===== src/rtl/regfile_writeback_buffer.sv =====
// ---------------------------------------------------------------------------
// regfile_writeback_buffer
//
// Write-back buffer placed directly in front of the register file write port.
// It takes results from the load/store unit and the ALU, queues them in a
// DEPTH-entry FIFO, and drains them into the register file one per cycle.
// Decode's read requests have priority on the shared mode line. When the
// FIFO is full and stays blocked for STARVE_LIMIT cycles, one write is forced
// through and decode is stalled for that cycle.
//
// Optional feature macro: REGFILE_WB_BYPASS_EN
//   When defined, two forwarding lookup ports search the queued entries.
//
// Ports
//   clk, rst_n                 clock (rising edge), async active-low reset
//   AluValid/Address/Value     ALU result offer; AluReady = accepted
//   LsuValid/Address/Value     load result offer; LsuReady = accepted
//                              (LSU has fixed priority over the ALU)
//   ReadReq                    decode needs read mode this cycle
//   ReadStall                  forced write this cycle, read data invalid
//   RfMode                     register file mode, 1=write 0=read
//   RfWriteAddress/Value       head entry while RfMode=1, else 0
//   Count / Full / Empty       FIFO occupancy status
//   ReadAddress1/2 (bypass)    forwarding lookup addresses
//   BypassHit1/2, Value1/2     youngest queued match, 0 when no match
// ---------------------------------------------------------------------------
module regfile_writeback_buffer #(
    parameter int DEPTH        = 4,
    parameter int DATA_WIDTH   = 32,
    parameter int ADDR_WIDTH   = 5,
    parameter int STARVE_LIMIT = 8
) (
    input  logic                        clk,
    input  logic                        rst_n,
    input  logic                        AluValid,
    input  logic [ADDR_WIDTH-1:0]       AluAddress,
    input  logic [DATA_WIDTH-1:0]       AluValue,
    output logic                        AluReady,
    input  logic                        LsuValid,
    input  logic [ADDR_WIDTH-1:0]       LsuAddress,
    input  logic [DATA_WIDTH-1:0]       LsuValue,
    output logic                        LsuReady,
    input  logic                        ReadReq,
    output logic                        ReadStall,
    output logic                        RfMode,
    output logic [ADDR_WIDTH-1:0]       RfWriteAddress,
    output logic [DATA_WIDTH-1:0]       RfWriteValue,
    output logic [$clog2(DEPTH):0]      Count,
    output logic                        Full,
    output logic                        Empty
`ifdef REGFILE_WB_BYPASS_EN
    ,
    input  logic [ADDR_WIDTH-1:0]       ReadAddress1,
    input  logic [ADDR_WIDTH-1:0]       ReadAddress2,
    output logic                        BypassHit1,
    output logic                        BypassHit2,
    output logic [DATA_WIDTH-1:0]       BypassValue1,
    output logic [DATA_WIDTH-1:0]       BypassValue2
`endif
);

    localparam int PTR_W = $clog2(DEPTH);
    localparam int CNT_W = PTR_W + 1;
    localparam int SC_W  = $clog2(STARVE_LIMIT + 1);
    localparam logic [SC_W-1:0]  STARVE_LAST = SC_W'(STARVE_LIMIT - 1);
    localparam logic [CNT_W-1:0] DEPTH_CNT   = CNT_W'(DEPTH);

    typedef enum logic {
        ST_NORMAL = 1'b0,
        ST_FORCE  = 1'b1
    } state_t;

    state_t                 state_q, state_d;
    logic [SC_W-1:0]        starve_q, starve_d;
    logic [PTR_W-1:0]       wr_ptr_q, wr_ptr_d;
    logic [PTR_W-1:0]       rd_ptr_q, rd_ptr_d;
    logic [CNT_W-1:0]       count_q, count_d;
    logic [ADDR_WIDTH-1:0]  addr_mem_q [DEPTH];
    logic [ADDR_WIDTH-1:0]  addr_mem_d [DEPTH];
    logic [DATA_WIDTH-1:0]  data_mem_q [DEPTH];
    logic [DATA_WIDTH-1:0]  data_mem_d [DEPTH];

    logic                   full;
    logic                   empty;
    logic                   force_wr;
    logic                   push;
    logic                   pop;
    logic [ADDR_WIDTH-1:0]  push_addr;
    logic [DATA_WIDTH-1:0]  push_data;

    // Status is derived from the registered count only, so a pop in the
    // same cycle never opens space for a push in that cycle.
    always_comb begin
        full  = (count_q == DEPTH_CNT);
        empty = (count_q == '0);
    end

    assign Count    = count_q;
    assign Full     = full;
    assign Empty    = empty;
    assign LsuReady = !full;
    assign AluReady = !full && !LsuValid;

    // ---- enqueue select ----
    always_comb begin
        push      = !full && (LsuValid || AluValid);
        push_addr = LsuValid ? LsuAddress : AluAddress;
        push_data = LsuValid ? LsuValue   : AluValue;
    end

    // ---- drain ----
    always_comb begin
        force_wr       = (state_q == ST_FORCE);
        pop            = !empty && (!ReadReq || force_wr);
        RfMode         = pop;
        ReadStall      = force_wr;
        RfWriteAddress = pop ? addr_mem_q[rd_ptr_q] : '0;
        RfWriteValue   = pop ? data_mem_q[rd_ptr_q] : '0;
    end

    // ---- starvation FSM ----
    always_comb begin
        state_d  = state_q;
        starve_d = starve_q;
        case (state_q)
            ST_NORMAL: begin
                if (full && ReadReq) begin
                    if (starve_q == STARVE_LAST) begin
                        state_d  = ST_FORCE;
                        starve_d = '0;
                    end else begin
                        starve_d = starve_q + SC_W'(1);
                    end
                end else begin
                    starve_d = '0;
                end
            end
            ST_FORCE: begin
                state_d  = ST_NORMAL;
                starve_d = '0;
            end
            default: begin
                state_d  = ST_NORMAL;
                starve_d = '0;
            end
        endcase
    end

    // ---- pointers, occupancy, storage ----
    always_comb begin
        wr_ptr_d = push ? wr_ptr_q + PTR_W'(1) : wr_ptr_q;
        rd_ptr_d = pop  ? rd_ptr_q + PTR_W'(1) : rd_ptr_q;
        count_d  = count_q;
        if (push && !pop) begin
            count_d = count_q + CNT_W'(1);
        end else if (pop && !push) begin
            count_d = count_q - CNT_W'(1);
        end
        addr_mem_d = addr_mem_q;
        data_mem_d = data_mem_q;
        if (push) begin
            addr_mem_d[wr_ptr_q] = push_addr;
            data_mem_d[wr_ptr_q] = push_data;
        end
    end

    always_ff @(posedge clk or negedge rst_n) begin
        if (!rst_n) begin
            state_q  <= ST_NORMAL;
            starve_q <= '0;
            wr_ptr_q <= '0;
            rd_ptr_q <= '0;
            count_q  <= '0;
        end else begin
            state_q  <= state_d;
            starve_q <= starve_d;
            wr_ptr_q <= wr_ptr_d;
            rd_ptr_q <= rd_ptr_d;
            count_q  <= count_d;
        end
    end

    // Entry storage needs no reset: a zero count marks every slot unoccupied.
    always_ff @(posedge clk) begin
        addr_mem_q <= addr_mem_d;
        data_mem_q <= data_mem_d;
    end

`ifdef REGFILE_WB_BYPASS_EN
    // Walk occupied slots from head (oldest) to tail; later matches
    // overwrite earlier ones so the youngest entry wins.
    function automatic logic [DATA_WIDTH:0] bypass_lookup(
        input logic [ADDR_WIDTH-1:0] ra
    );
        logic [DATA_WIDTH:0] res;
        logic [PTR_W-1:0]    idx;
        res = '0;
        for (int i = 0; i < DEPTH; i++) begin
            idx = rd_ptr_q + PTR_W'(i);
            if ((CNT_W'(i) < count_q) && (addr_mem_q[idx] == ra)) begin
                res = {1'b1, data_mem_q[idx]};
            end
        end
        return res;
    endfunction

    always_comb begin
        {BypassHit1, BypassValue1} = bypass_lookup(ReadAddress1);
        {BypassHit2, BypassValue2} = bypass_lookup(ReadAddress2);
    end
`endif

endmodule


===== config.mk =====
export PLATFORM = ihp-sg13g2
export DESIGN_NAME = regfile_writeback_buffer
export DESIGN_NICKNAME = d
export VERILOG_FILES = /design/src/rtl/regfile_writeback_buffer.sv
export SDC_FILE = /design/constraint.sdc
export NUM_CORES = 1
export LEC_CHECK = 0
export BUFFER_PORTS_ARGS = -buffer_cell sg13g2_buf_4
export CORE_ASPECT_RATIO = 1.25
export CORE_UTILIZATION = 55
export CTS_BUF_LIST = sg13g2_buf_16
export CTS_CLUSTER_DIAMETER = 100
export CTS_CLUSTER_SIZE = 4
export DETAILED_ROUTE_END_ITERATION = 10
export GPL_TIMING_DRIVEN = 0
export MAX_ROUTING_LAYER = Metal4
export PLACE_DENSITY = 0.89
export SLEW_MARGIN = 20
export SYNTH_ARGS = -nofsm -noshare
export SYNTH_HDL_FRONTEND = slang
export SYNTH_SLANG_ARGS = --single-unit

===== constraint.sdc =====
create_clock -name clk -period 1.1 [get_ports clk]
set_input_delay 0.055 -clock clk [delete_from_list [all_inputs] [get_ports clk]]
set_output_delay 0.055 -clock clk [all_outputs]
set_load 0.02 [all_outputs]

Word-level counts from Yosys, hierarchy flattened

Cells that the tools add are included.

Register bits: 160
Latch bits: 0
RAM bits: 0
ROM bits: 0
Input port bits: 79
Output and inout bits: 46
Word-level logic and storage cells: 67
Memories: 0

Add/sub/neg operators: 5
Multipliers: 0
Divide/modulo/power cells: 0
$lt $le $gt $ge: 3
Equal/unequal tests: 2
Shifts and indexed selects: 0
Multiplexer cells: 24
Bitwise gates (word level): 3
Reductions and logical operators: 17

Operator list:

| cell                | count |
|---|---|
| $mux 32             | 5 |
| $bwmux 128          | 1 |
| $bmux 32 s2         | 1 |
| $demux 32 s2        | 1 |
| $mux 5              | 5 |
| $bwmux 20           | 1 |
| $bmux 5 s2          | 1 |
| $demux 5 s2         | 1 |
| $mux 4              | 2 |
| $pmux 4 s2          | 1 |
| $logic_and 1x1->1   | 7 |
| $ge 3x3->1 const B  | 2 |
| $logic_not 1->1     | 6 |
| $mux 3              | 2 |
| $not 2->3           | 2 |
| $add 2x1->2 const B | 2 |
| $add 4x1->4 const B | 1 |
| $eq 4x3->1 const B  | 1 |
| $add 3x1->3 const B | 1 |
| $eq 3x3->1 const B  | 1 |
| $logic_not 3->1     | 1 |
| $lt 3x1->1 const B  | 1 |
| $sub 3x1->3 const B | 1 |
| $logic_or 1x1->1    | 2 |
| 4 further kinds     | 5 |

Depth between registers and ports, before layout

Gate-level depths: netlist (run 1).

Word-level depth: 7
Mapped depth: 7
Depth with buffers taken out: 5

Worst setup path before layout (run 1)

No wires, ideal clock.

Path kind: flip-flop to flip-flop
Start point: reg count_q[0] (netlist: Count[0])
End point: reg count_q[0] (netlist: Count[0])
Setup time: 0.124 ns
Arrival: 0.977 ns
Data required time: 0.976 ns
Path slack: -0.001 ns
Cell stages (with the launch flop): 6
Path buffers: 2
Period minus slack after synthesis: 1.101 ns
Cells stage by stage: dfrbpq_1 -> buf_8 -> nor3_1 -> nor2_1 -> buf_2 -> xor2_1

Word-level cells in the longest chain between the ends: 6
Elaborated cells on any way between the ends: 15
Those cells by class: add/sub: 2; eq/ne: 1; mux: 2; reduce/logical: 10

RTL lines:

| what                                               | line | source |
|---|---|---|
| start, declared                                    | 77   | `logic [CNT_W-1:0] count_q, count_d;` |
| start signal, assigned                             | 179  | `count_q <= count_d;` |
| $logic_not 3->1 *                                  | 95   | `empty = (count_q == '0);` |
| named net Empty                                    | 50   | `output logic Empty` |
| $logic_not 1->1 *                                  | 114  | `pop = !empty && (!ReadReq \|\| force_wr);` |
| $logic_and 1x1->1 *                                | 114  |  |
| $logic_not 1->1                                    | 154  | `if (push && !pop) begin` |
| $logic_and 1x1->1                                  | 154  |  |
| $mux 3 / $reduce_bool 2->1 (equally long branches) | n/a  |  |

The timed path passes the listed nets; every way through them passes the cells marked *. The select of a mux whose other input is x is not followed.
A chain may end at the register's enable or synchronous reset.

Final worst setup path (run 1)

Start point: reg count_q[1] (netlist: Count[1])
End point: reg addr_mem_q[10] in the netlist's numbering

Word-level cells in the longest chain between the ends: 3

RTL lines:

| what                 | line | source |
|---|---|---|
| $eq 3x3->1           | 94   | `full = (count_q == DEPTH_CNT);` |
| $logic_not 1->1      | 106  | `push = !full && (LsuValid \|\| AluValid);` |
| $logic_and 1x1->1    | 106  |  |
| end signal, assigned | 185  | `addr_mem_q <= addr_mem_d;` |
| end, declared        | 78   | `logic [ADDR_WIDTH-1:0] addr_mem_q [DEPTH];` |

No other way between the ends.

==> run summary, run 1 <==
PD cells - 1640 nW/um^2
Fmax - 0.705 GHz
Post-layout util - 0.870
R2R Setup Slk - -0.32 ns
Die width - 179 um
Rel. slew slack - 0.866
Syn avg cell area - 28.3 sq um
Core Region - 25500 sq um
Layout area overhead - 56.0%
Die H - 215 um
Tapcells - 0
First-pass DRT Iterations - 4
Synth Warn # - 1
Slew @ Worst Pin - 0.337 ns
Clk network pwr share - 0.247
Switching power - 8.92 mW
Fin. Hold Viols - 0
Fill count - 601
Sequential share of power - 0.366
Yosys top cell area share - 0.551
Max-fanout violation count - 1
Failing checks - max-fanout violations, negative setup slack
Final setup viols - 186
Outcome - complete, but fails checks
RePlAce Congestion - 0.702
Maxcap violations - 0
Rows - 47
DRT Wirelength - 41200 um
Worst hold path type - in2reg
CTS tree - done
Tcrit/Tclk final - 1.29
Drt drc - 0
Total grt overflow - 0
Total power draw - 36.4 mW
Share of the yosys chip area belonging to registers - 0.551
Clk Tree Root Cell - buf_16
Pleak - 519 nW
Post-synthesis xor/xnor area fraction - 0.00714
I/O Pins - 125
# nets final - 980
Wire per inst - 45.8 um
Hold buffers post-CTS - 0
RSZ-0062 raised after global routing - yes
Worst VDD drop - 22.7 mV
Hold Slack - 0.0680 ns
First-pass GRT wire length - 53700 um
Die area - 38400 sq um
Switching share of power - 0.245
Post-synthesis cell count - 502
Final worst slack - -0.318 ns
CTS max path bufs - 3
Port bufs - 123
Yosys reg bits - 160
Largest family of logic cells by synthesized area - multiplexers
WS Path Type - reg2reg
Area share of and/or/nand/nor cells after synthesis - 0.0416
Cell Area, Synth - 14200 sq um
Diode count - 0
Top Metal Used - Metal4
Pin count of the biggest net entering global routing - 17
Routed Metal3 length - 15000 um
Worst setup EP type - flop
ANT nets after route - 0
Final min period - 1.42 ns
Comb pwr share - 0.386
Synth top cells by count - 188 x mux2_1, 160 x dfrbpq_1, 37 x and2_1, 37 x mux4_1
Unique masters post-synth - 25
CTS Sinks - 160
Setup_tns - -36.40 ns
Htree depth - 5
Antenna violations before repair - 0
Vias - 6103
Power Internal - 27.5 mW
Clock latency on the worst-skew pair - 0.29 ns
CP max FO - 6
Largest area contributor in the netlist - dfrbpq_1
Drt via density - 6.79
Final Skew - 0.0101 ns
Compound-Gate Fraction of Synth Area - 0.00293
Count leader, synth - mux2_1
DR iter-0 viols - 537
Gr usage total - 0.180
Worst EP required - 1.26 ns
Routed wl Metal4 - 2720 um
Number of global-route vias before repair - 6120
Share of layout cells above drive strength 1 - 0.318
Largest cells by area after synthesis - dfrbpq_1 55%, mux2_1 24%, mux4_1 9.9%
Ys flop type - dfrbpq_1
Fin. max-slew vios - 0
CP startpoint kind - flop
Mux share of post-synthesis cell area - 0.339
Clock transition at path regs - 0.02 ns
CP arrival - 1.58 ns
HPWL Detailed - 22000 um
Starting density of the core - 0.558
WL Metal2 - 23500 um
CTS Buf Count - 49
[worst max-delay path, cell delays in order, from the launching register on]
cell and delay, ns:
dfrbpq_2 0.22, nor2_2 0.07, a21oi_2 0.17, nand3b_1 0.26, buf_8 0.15, buf_16 0.08, buf_1 0.10, buf_16 0.09
mux2_1 0.15
[metrics by stage]
stage | cells | cell area [sq um] | setup WS, ns
global route | 899 | 22200 | -0.383
detailed placement | 806 | 17300 | -0.786
global placement | 772 | 17100 | -0.161
floorplan | 649 | 15300 | 0.00271
CTS | 892 | 21800 | -0.179
finish | 899 | 22200 | -0.318
[layout make-up]
| class | count | area (sq um) | area share |
|---|---|---|---|
| sequential | 160 | 7850 | 0.354 |
| inverter | 1 | 10.9 | 0.000490 |
| multi-input combinational | 301 | 5600 | 0.252 |
| tie | 148 | 1070 | 0.0484 |
| buffer | 33 | 1030 | 0.0464 |
| timing repair buffer | 207 | 4410 | 0.199 |
| clock buffer | 49 | 2220 | 0.100 |
[sequential cells by signal, indices dropped and copies added (netlist names)]
register,cells
Count,3
ReadStall,1
addr_mem_q,20
data_mem_q,128
rd_ptr_q,2
starve_q,4
wr_ptr_q,2
[cells in the final DEF, fill, tap and decap left out, drive strengths merged, types with 3 or more instances in the layout]
| master | count |
|---|---|
| buf | 289 |
| mux2 | 188 |
| dfrbpq | 160 |
| tiehi | 148 |
| mux4 | 37 |
| and2 | 37 |
| nor2 | 8 |
| nand2 | 6 |
| xor2 | 4 |
| nor2b | 4 |
| xnor2 | 3 |
| nor3 | 3 |
| a21oi | 3 |
[logic make-up (layout without fill, tap and decap cells)]
family / Yosys count / after routing
multiplexers: 225 / 225
flip-flops: 160 / 160
AND/OR/NAND/NOR: 65 / 65
buffers and inverters: 40 / 290
XOR/XNOR: 7 / 7
AO/OA/AOI/OAI: 4 / 4
other: 1 / 148
[routing by layer]
| metal | up-vias | global-route usage |
|---|---|---|
| Metal1 | 2659 | - |
| Metal2 | 3165 | 0.365 |
| Metal3 | 279 | 0.168 |
| Metal4 | 0 | 0.0116 |
| Metal5 | - | - |
[power groups by stage]
stage	registers [mW]	clock network, mW	logic, mW
CTS	13.0	8.79	12.8
floorplan	12.5	0	6.96
global route	13.5	9.21	14.5
detailed placement	13.0	0	9.57
global placement	12.7	0	9.02
finish	13.4	9.01	14.1
[final timing paths]
check	from	endpoint	depth (start not counted)
setup / recovery	Count[1]	addr_mem_q[10]	8
hold / removal	ReadReq	starve_q[3]	3
setup reg to reg	Count[1]	addr_mem_q[10]	8
hold reg to reg	starve_q[3]	ReadStall	1
max in group asynchronous	rst_n	rd_ptr_q[0]	2
min in group asynchronous	rst_n	starve_q[0]	2
[timing repair]
item / in CTS / in global routing
setup buffers: 42 / 20
setup endpoints to repair: 181 / 190
pin swaps: 21 / 13
resized for setup: 199 / 44
No activity file was read; power rests on OpenSTA's default activity.
==> run 2, diff against run 1 <==
Clock period 1.1 ns to 1.55 ns, I/O delays scaled along.
==> run 2 against run 1 <==
The run ends with max-fanout violations unresolved. Clock-buffer cell count did not move. Hold slack improved by 0.034 ns. Critical path depth did not move. Clock skew fell by 0.0042 ns. Die area did not move. Sequential power fell by 31%. Combinational power fell by 50%. Critical path type is now reg2out.
==> run summary, run 2 (synthesized netlist as in run 1, its figures left out) <==
Outcome - complete, but fails checks
Failing checks - max-fanout violations
RSZ-0062 raised after global routing - no
Commonest non-fill, non-tap cells in the layout - 188 x mux2_1, 160 x dfrbpq_1, 148 x tiehi
CTS Sinks - 160
Most flop-heavy register - data_mem_q
Core Region - 25500 sq um
Place WS - -0.312 ns
Clk Tree Root Cell - buf_16
Port bufs - 123
Slew @ Worst Pin - 0.361 ns
PD cells - 1140 nW/um^2
CTS tree - done
Max-fanout violation count - 1
Vias - 5127
Cell repeated most along the worst path - buf_8
First-pass GRT wire length - 44500 um
Final setup viols - 0
Starting density of the core - 0.558
Power Internal - 17.4 mW
Gr usage total - 0.145
Clock transition at path regs - 0.02 ns
Worst hold path type - in2reg
DR iter-0 viols - 302
I/O Pins - 125
WS Path Type - reg2out
Fmax - 0.677 GHz
CTS max path bufs - 3
Htree depth - 5
Die H - 215 um
Tapcells - 0
Sequential share of power - 0.410
CP startpoint kind - flop
HPWL Detailed - 22000 um
Worst Path Buf+Inv - 6
Worst path top cell family by delay - buffers and inverters
Final min period - 1.48 ns
Clk network pwr share - 0.277
Most common cell after layout, fill and taps aside - mux2_1
Die width - 179 um
Rows - 47
Share of layout cells above drive strength 1 - 0.272
DRT Wirelength - 30000 um
Worst VDD drop - 9.44 mV
Antenna violations before repair - 0
Drt via density - 5.96
Final Skew - 0.00589 ns
ANT nets after route - 0
CP max FO - 8
Switching power - 5.07 mW
Number of global-route vias before repair - 5596
WL Metal2 - 17300 um
Comb pwr share - 0.313
Switching share of power - 0.226
Fill count - 844
Maxcap violations - 0
Fin area - 19800 sq um
Number of flip-flops in the largest register - 128
First-pass DRT Iterations - 4
RePlAce Congestion - 0.709
Top flop regs - data_mem_q: 128 flops, addr_mem_q: 20 flops, starve_q: 4 flops
Routed Metal3 length - 11600 um
Pin count of the biggest net entering global routing - 17
# nets final - 941
CTS Buf Count - 49
Diode count - 0
Layout area overhead - 39.0%
Pleak - 584 nW
Fin. Hold Viols - 0
Slowest cell on the critical path - mux4_1
Rel. slew slack - 0.856
Drt drc - 0
Post-DP Area - 17300 sq um
CP arrival - 1.40 ns
Tcrit/Tclk final - 0.953
Routed wl Metal4 - 1070 um
Max incr delay on CP - 0.25 ns
Clock latency on the worst-skew pair - 0.28 ns
Worst EP required - 1.47 ns
Wire per inst - 34.8 um
Worst setup EP type - primary output
Crit-path cells - buf_1 -> buf_8 -> buf_8 -> buf_8 -> buf_8 -> mux4_1 -> and2_1 -> buf_4
Total grt overflow - 0
Fin. max-slew vios - 0
Die area - 38400 sq um
Final worst slack - 0.0722 ns
[run 2: cell count changes in the layout (fill, tap and decap cells not counted), sizes merged]
cell,delta
buf,-39
[run 2: area by class of cell]
| class | count | area [sq um] | share of cell area |
|---|---|---|---|
| multi-input cells | 301 | 5570 | 0.282 |
| inverters | 1 | 5.44 | 0.000275 |
| clock buffers | 49 | 2220 | 0.112 |
| plain buffers | 39 | 831 | 0.0420 |
| repair buffers | 162 | 2240 | 0.113 |
| tie cells | 148 | 1070 | 0.0543 |
| flip-flops and latches | 160 | 7840 | 0.396 |
[run 2: metal layers]
| layer | global-route usage | part of all wire |
|---|---|---|
| Metal2 | 0.289 | 0.58 |
| Metal5 | - | 0 |
| Metal3 | 0.143 | 0.39 |
| Metal4 | 0.00488 | 0.036 |
[run 2: path summary, 6_finish.rpt]
path,start,endpoint,slack (ns),depth (start not counted)
min in group asynchronous,rst_n,starve_q[3],0.12,2
max,rd_ptr_q[0],RfWriteValue[30],0.07,8
min reg2reg,starve_q[3],ReadStall,0.26,1
max reg2reg,Count[0],data_mem_q[50],0.10,9
min,LsuValid,Count[0],0.10,4
max in group asynchronous,rst_n,rd_ptr_q[0],1.27,2
[run 2: power groups by stage]
stage	Sequential, mW	Combinational [mW]	Clock (mW)
5_1_grt	9.35	7.41	6.40
3_3_place_gp	9.04	6.38	0
4_1_cts	9.22	6.97	6.22
2_1_floorplan	8.90	4.94	0
6_report	9.21	7.04	6.21
3_5_place_dp	9.21	6.77	0
[run 2: through the flow]
| step | hold slack, ns | TNS, ns | std cells | utilization | power [mW] |
|---|---|---|---|---|---|
| floorplan | 0.175 | 0 | 649 | - | 13.8 |
| global placement | 0.246 | 0 | 772 | 0.670 | 15.4 |
| detailed placement | 0.253 | -25.82 | 806 | 0.679 | 16.0 |
| CTS | 0.0782 | 0 | 855 | 0.771 | 22.4 |
| global route | 0.100 | 0 | 860 | 0.775 | 23.2 |
| finish | 0.102 | 0 | 860 | 0.775 | 22.5 |
[run 2: what timing repair did]
action,CTS,global route
hold buffers,0,0
resized for setup,37,11
setup buffers,0,5
endpoints found under the setup margin,131,110
pin swaps,1,3
hold endpoints to repair,0,0
[run 2: worst reg2reg max path: cells and delay by family (launching register included)]
| kind | cells | stage delay, ns |
|---|---|---|
| AND/OR/NAND/NOR | 2 | 0.20 |
| buffers and inverters | 5 | 0.61 |
| flip-flops | 1 | 0.20 |
| AO/OA/AOI/OAI | 1 | 0.13 |
| multiplexers | 1 | 0.18 |
